## src/rtl/keystream_pkg.sv

```systemverilog
// Shared types and constants for the keystream generator.
// The KEYSTREAM_NONLINEAR_EN build option is handled in keystream_gen.sv.
package keystream_pkg;

    typedef enum logic [2:0] {
        ST_IDLE   = 3'd0,
        ST_LOAD   = 3'd1,
        ST_READY  = 3'd2,
        ST_WARMUP = 3'd3,
        ST_RUN    = 3'd4
    } state_t;

    localparam logic [31:0] TAPS           = 32'h8020_0003;
    localparam logic [31:0] ZERO_KEY_SUBST = 32'hACE1_2468;
    localparam int          WARMUP_STEPS   = 32;
    localparam int          KEY_BYTES      = 4;

endpackage

```

## src/rtl/ks_lfsr_step.sv

```systemverilog
// One step of the 32-bit Galois right-shift LFSR.
module ks_lfsr_step
    import keystream_pkg::*;
(
    input  logic [31:0] cur,
    output logic [31:0] nxt
);

    // Shift right, fold the taps back in when the bit shifted out was set.
    always_comb begin
        nxt = {1'b0, cur[31:1]} ^ (cur[0] ? TAPS : 32'h0000_0000);
    end

endmodule

```

## src/rtl/keystream_gen.sv

```systemverilog
// Keystream generator: 4-byte key loader, 32-step LFSR warm-up, ready/valid byte output.
// Define KEYSTREAM_NONLINEAR_EN for the nonlinear output filter; default is lfsr[7:0].
module keystream_gen
    import keystream_pkg::*;
(
    input  logic       clk,
    input  logic       rst,
    input  logic [7:0] key_byte,
    input  logic       key_wr,
    input  logic       start,
    output logic [7:0] ks_data,
    output logic       ks_valid,
    input  logic       ks_ready,
    output logic       busy,
    output logic       key_loaded
);

    localparam logic [5:0] WARMUP_LAST = 6'(WARMUP_STEPS - 1);
    localparam logic [2:0] LAST_BYTE   = 3'(KEY_BYTES - 1);

    state_t      state_r;
    state_t      state_nxt;
    logic [31:0] key_r;
    logic [2:0]  count_r;
    logic [31:0] lfsr_r;
    logic [31:0] lfsr_next_s;
    logic [5:0]  wcnt_r;
    logic        key_loaded_r;
    logic        new_key_s;
    logic        start_ok_s;
    logic [7:0]  ks_byte_s;

    ks_lfsr_step u_step (
        .cur (lfsr_r),
        .nxt (lfsr_next_s)
    );

`ifdef KEYSTREAM_NONLINEAR_EN
    assign ks_byte_s = lfsr_r[7:0] ^ (lfsr_r[15:8] & lfsr_r[23:16]);
`else
    assign ks_byte_s = lfsr_r[7:0];
`endif

    // A key write outside IDLE/LOAD restarts key entry; key_wr also outranks start.
    assign new_key_s  = key_wr && (state_r inside {ST_READY, ST_WARMUP, ST_RUN});
    assign start_ok_s = start && !key_wr && (state_r inside {ST_READY, ST_RUN});

    // State register.
    always_ff @(posedge clk or posedge rst) begin
        if (rst) begin
            state_r <= ST_IDLE;
        end else begin
            state_r <= state_nxt;
        end
    end

    // Next-state logic.
    always_comb begin
        state_nxt = state_r;
        case (state_r)
            ST_IDLE:   state_nxt = key_wr ? ST_LOAD : ST_IDLE;
            ST_LOAD:   state_nxt = (key_wr && (count_r == LAST_BYTE)) ? ST_READY : ST_LOAD;
            ST_READY:  state_nxt = key_wr ? ST_LOAD : (start ? ST_WARMUP : ST_READY);
            ST_WARMUP: state_nxt = key_wr ? ST_LOAD :
                                   ((wcnt_r == WARMUP_LAST) ? ST_RUN : ST_WARMUP);
            ST_RUN:    state_nxt = key_wr ? ST_LOAD : (start ? ST_WARMUP : ST_RUN);
            default:   state_nxt = ST_IDLE;
        endcase
    end

    // Key shift register, byte counter, LFSR and warm-up counter.
    always_ff @(posedge clk or posedge rst) begin
        if (rst) begin
            key_r        <= 32'h0000_0000;
            count_r      <= 3'd0;
            key_loaded_r <= 1'b0;
            lfsr_r       <= 32'h0000_0000;
            wcnt_r       <= 6'd0;
        end else begin
            if (key_wr) begin
                key_r <= {key_r[23:0], key_byte};
                if (new_key_s) begin
                    count_r      <= 3'd1;
                    key_loaded_r <= 1'b0;
                end else begin
                    count_r      <= count_r + 3'd1;
                    key_loaded_r <= (count_r == LAST_BYTE);
                end
            end else begin
                key_r        <= key_r;
                count_r      <= count_r;
                key_loaded_r <= key_loaded_r;
            end

            // An all-zero seed would lock the LFSR, so it is replaced.
            if (start_ok_s) begin
                lfsr_r <= (key_r == 32'h0000_0000) ? ZERO_KEY_SUBST : key_r;
                wcnt_r <= 6'd0;
            end else if (state_r == ST_WARMUP) begin
                lfsr_r <= lfsr_next_s;
                wcnt_r <= wcnt_r + 6'd1;
            end else if ((state_r == ST_RUN) && ks_ready) begin
                lfsr_r <= lfsr_next_s;
                wcnt_r <= wcnt_r;
            end else begin
                lfsr_r <= lfsr_r;
                wcnt_r <= wcnt_r;
            end
        end
    end

    // Outputs decoded from the state register; data is forced to zero when not valid.
    always_comb begin
        busy       = 1'b0;
        ks_valid   = 1'b0;
        ks_data    = 8'h00;
        key_loaded = key_loaded_r;
        case (state_r)
            ST_LOAD, ST_WARMUP: busy = 1'b1;
            ST_RUN: begin
                ks_valid = 1'b1;
                ks_data  = ks_byte_s;
            end
            default: busy = 1'b0;
        endcase
    end

endmodule

```

## config.mk

```make
export PLATFORM = asap7
export DESIGN_NAME = keystream_gen
export DESIGN_NICKNAME = d
export VERILOG_FILES = /design/src/rtl/keystream_pkg.sv /design/src/rtl/ks_lfsr_step.sv /design/src/rtl/keystream_gen.sv
export SDC_FILE = /design/constraint.sdc
export NUM_CORES = 1
export LEC_CHECK = 0
export CAP_MARGIN = 0
export CELL_PAD_IN_SITES_DETAIL_PLACEMENT = 0
export CELL_PAD_IN_SITES_GLOBAL_PLACEMENT = 2
export CORE_MARGIN = 2
export CORE_UTILIZATION = 35
export CORNER = TC
export CTS_BUF_LIST = BUFx4_ASAP7_75t_R
export DETAILED_ROUTE_END_ITERATION = 8
export DONT_BUFFER_PORTS = 1
export HOLD_SLACK_MARGIN = 10.0
export PLACE_DENSITY = 0.78
export SETUP_SLACK_MARGIN = 50.0
export SLEW_MARGIN = 20
export SYNTH_ARGS = -nofsm -noshare
export SYNTH_HDL_FRONTEND = slang
export SYNTH_SLANG_ARGS = --single-unit
```

## constraint.sdc

```tcl
# times in ps, capacitances in fF
create_clock -name clk -period 705 [get_ports clk]
set_clock_uncertainty 5 [all_clocks]
set_input_delay 0 -clock clk [delete_from_list [all_inputs] [get_ports clk]]
set_output_delay 0 -clock clk [all_outputs]
set_load 0.5 [all_outputs]
```

==> results.yml <==
status:
  outcome: "completed"
die:
  io_pins: 24
  core-area_sq_um: 163.1
  die_x_um: 16.94
  die_y_um: 16.94
  die-area_sq_um: 287.1
  initial_utilization_pct: 35.96
  rows: 47
placed_design:
  port_buffers: 0
  place_area_sq_um: 62.24
  finalWeightedCongestion: 0.5488
  dp_hpwl_um: 755.6
setup_path:
  crit_path_end_kind: "flop"
  crit_path_start_kind: "flop"
  path_max_fanout: 33
  crit_start: "state_r[1]"
  critPathKind: "flop to flop"
  critPathArrivalTime_ps: 469
  cp_num_buf_inv: 1
  required_ps: 755
  critical_path.cell_chain: "INVx3, OR3x2, OA21x2, NAND2x2, OAI22x1"
  max_stage_delay_ps: 114
  worstRegToRegCells: 5
  r2r_start: "state_r[1]"
  cp_top_family: "simple AND/OR/NAND/NOR gates"
  r2r-end: "lfsr_r[13]"
  reg2reg_slack_ps: 286
  critPathSlowestCell: "NAND2x2"
final_layout:
  regArea_sq_um: 29.19
  layout_common_cells: "DFFASRHQNx1, TIEHIx1, BUFx2, NAND2x1, AND2x2"
  multi_input_comb_area_sq_um: 25.65
  final_area_sq_um: 68.56
  area_growth_pct: 16.91
  fin_nets: 503
  fill_cells: 811
  layout-drive-gt1-share_pct: 30.57
  diodes: 0
routing:
  wl_m2_um: 500
  wl_per_cell_um: 2.036
  route.m4.wl_um: 115
  totalWireLength_mm: 1.197
  vias: 3969
  dr_wl_m3_um: 554
  drt_drc_violations_left: 0
  drtPass1Iterations: 4
  via_per_inst: 6.750
  drt_iter0_drc: 153
  ant_nets: 0
timing:
  clock.fmax_ghz: 2.385
  tns_ps: 0
  hold_viol: 0
  maxSlewViolCount: 0
  fin_crit_ps: 419.2
  slew_headroom_pct: 36.23
  rsz0062_at_grt: "no"
  setup_viol: 0
  worstMarginPinSlew_ps: 204.1
  finalCritPeriodShare_pct: 59.46
synthesis:
  ys.flop_type: "DFFASRHQNx1"
  yosysTopAreaCell: "DFFASRHQNx1"
  post_synth_instance_area_sq_um: 58.64
  ys_seq_area_share_pct: 49.78
  synthCells: 371
  synthArstFlopShare_pct: 100.0
  yosys-top-cells-area: "DFFASRHQNx1, OA21x2, NAND2x1, AND2x2, AO221x1"
  ys_types: 34
  avgSynthCellArea_sq_um: 0.1581
  yosys_warnings: 1
  ys_seq_elements: 77
  yosys.area.top_type_share_pct: 49.78
worst_hold_path:
  min_path_type: "input port to async pin"
clocking:
  cts_buffer_depth: 2
  cts_root_buffer: "BUFx4"
  cts_inserted_buffers: 9
  clk_latency_ps: 65
  cts_tree: "built"
  numClockSinks: 77
  cts_resized: 0
  htreeDepth: 3
  path_clk_slew_ps: 25
grt:
  grt_pass1_vias: 3552
  grt_max_degree: 78
  grt-ovfl-total: 0
  grt_use_total_pct: 5.182
  grt_pass1_wl_mm: 1.885
run:
  drv_cap: 0
power:
  power_density_mw_per_mm2: 5802
  power.total_mw: 0.3978
  vdd_drop_max_mv: 1.330
  leakagePower_nw: 44.54
==> repair_timing <==
action | CTS | global route
endpoints found under the hold margin | 115 | 83
hold buffers | 50 | 6
setup buffers | 0 | 0
==> synth_stat cells, types with 12 or more instances <==
library cell / count
DFFASRHQNx1: 77
NAND2x1: 33
AND2x2: 31
OA21x2: 30
INVx1: 22
OAI21x1: 21
AND3x1: 18
AO221x1: 18
BUFx2: 17
AO22x1: 14
OAI22x1: 14
AND4x1: 12
==> worst max-delay path by stage <==
stage	endpoint	slack, ps	cells past startpoint
after global routing	lfsr_r[13]	271	5
after detailed placement	lfsr_r[26]	292	5
after floorplan	lfsr_r[2]	428	6
after global placement	lfsr_r[10]	298	5
after CTS	lfsr_r[5]	289	5
final	lfsr_r[13]	286	5
==> where the power goes <==
| part | internal, mW | switching [mW] |
|---|---|---|
| clock network | 0.0255 | 0.0445 |
| registers | 0.170 | 0.0386 |
| logic | 0.0654 | 0.0533 |
| total | 0.261 | 0.136 |
==> sequential cells by signal, summed over array words and instances (netlist names) <==
name and cells:
key_loaded 1, key_r 32, count_r 3, state_r 3, lfsr_r 32, wcnt_r 6
==> routing by layer <==
layer / vias up / part of all wire [%] / global-route usage (%)
M7: - / 0 / 0
M6: 0 / 0 / 0
M5: 0 / 2.2 / 1.288
M4: 19 / 9.6 / 1.948
M3: 204 / 46 / 9.360
M2: 2278 / 42 / 12.84
M1: 1468 / - / -
==> stage by stage <==
step | cells | setup WS, ps | hold WS [ps] | util, %
final | 588 | 285.8 | 11.92 | 42.03
after floorplan | 447 | 428.2 | 5.494 | -
after CTS | 578 | 288.8 | 11.72 | 41.19
after global routing | 588 | 271.3 | 10.90 | 42.03
after global placement | 513 | 297.8 | 5.685 | 38.16
after detailed placement | 513 | 291.5 | 5.741 | 38.16
==> layout make-up <==
cell class / count / area share (%)
timing repair buffer: 62 / 7.571
tap: 94 / 3.998
sequential: 77 / 42.58
tie: 77 / 4.913
multi-input combinational: 239 / 37.41
clock inverter: 6 / 0.5530
clock buffer: 9 / 1.340
inverter: 24 / 1.638
==> logic make-up after synthesis <==
logic type / Yosys count / share of synthesized area, %
xor gates and xnor gates: 5 / 1.392
DFF: 77 / 49.78
buffers and inverters: 54 / 6.415
AOI/OAI and AO/OA: 118 / 24.44
other: 1 / 0.07459
and+or+nand+nor: 116 / 17.90
==> worst reg2reg max path: cells and delay by family (launching register included) <==
| kind | cells | stage delay, ps |
|---|---|---|
| AOI/OAI and AO/OA | 2 | 105 |
| buffers and inverters | 1 | 22 |
| DFF | 1 | 92 |
| and+or+nand+nor | 2 | 185 |
(Power assumes the default switching activity.)
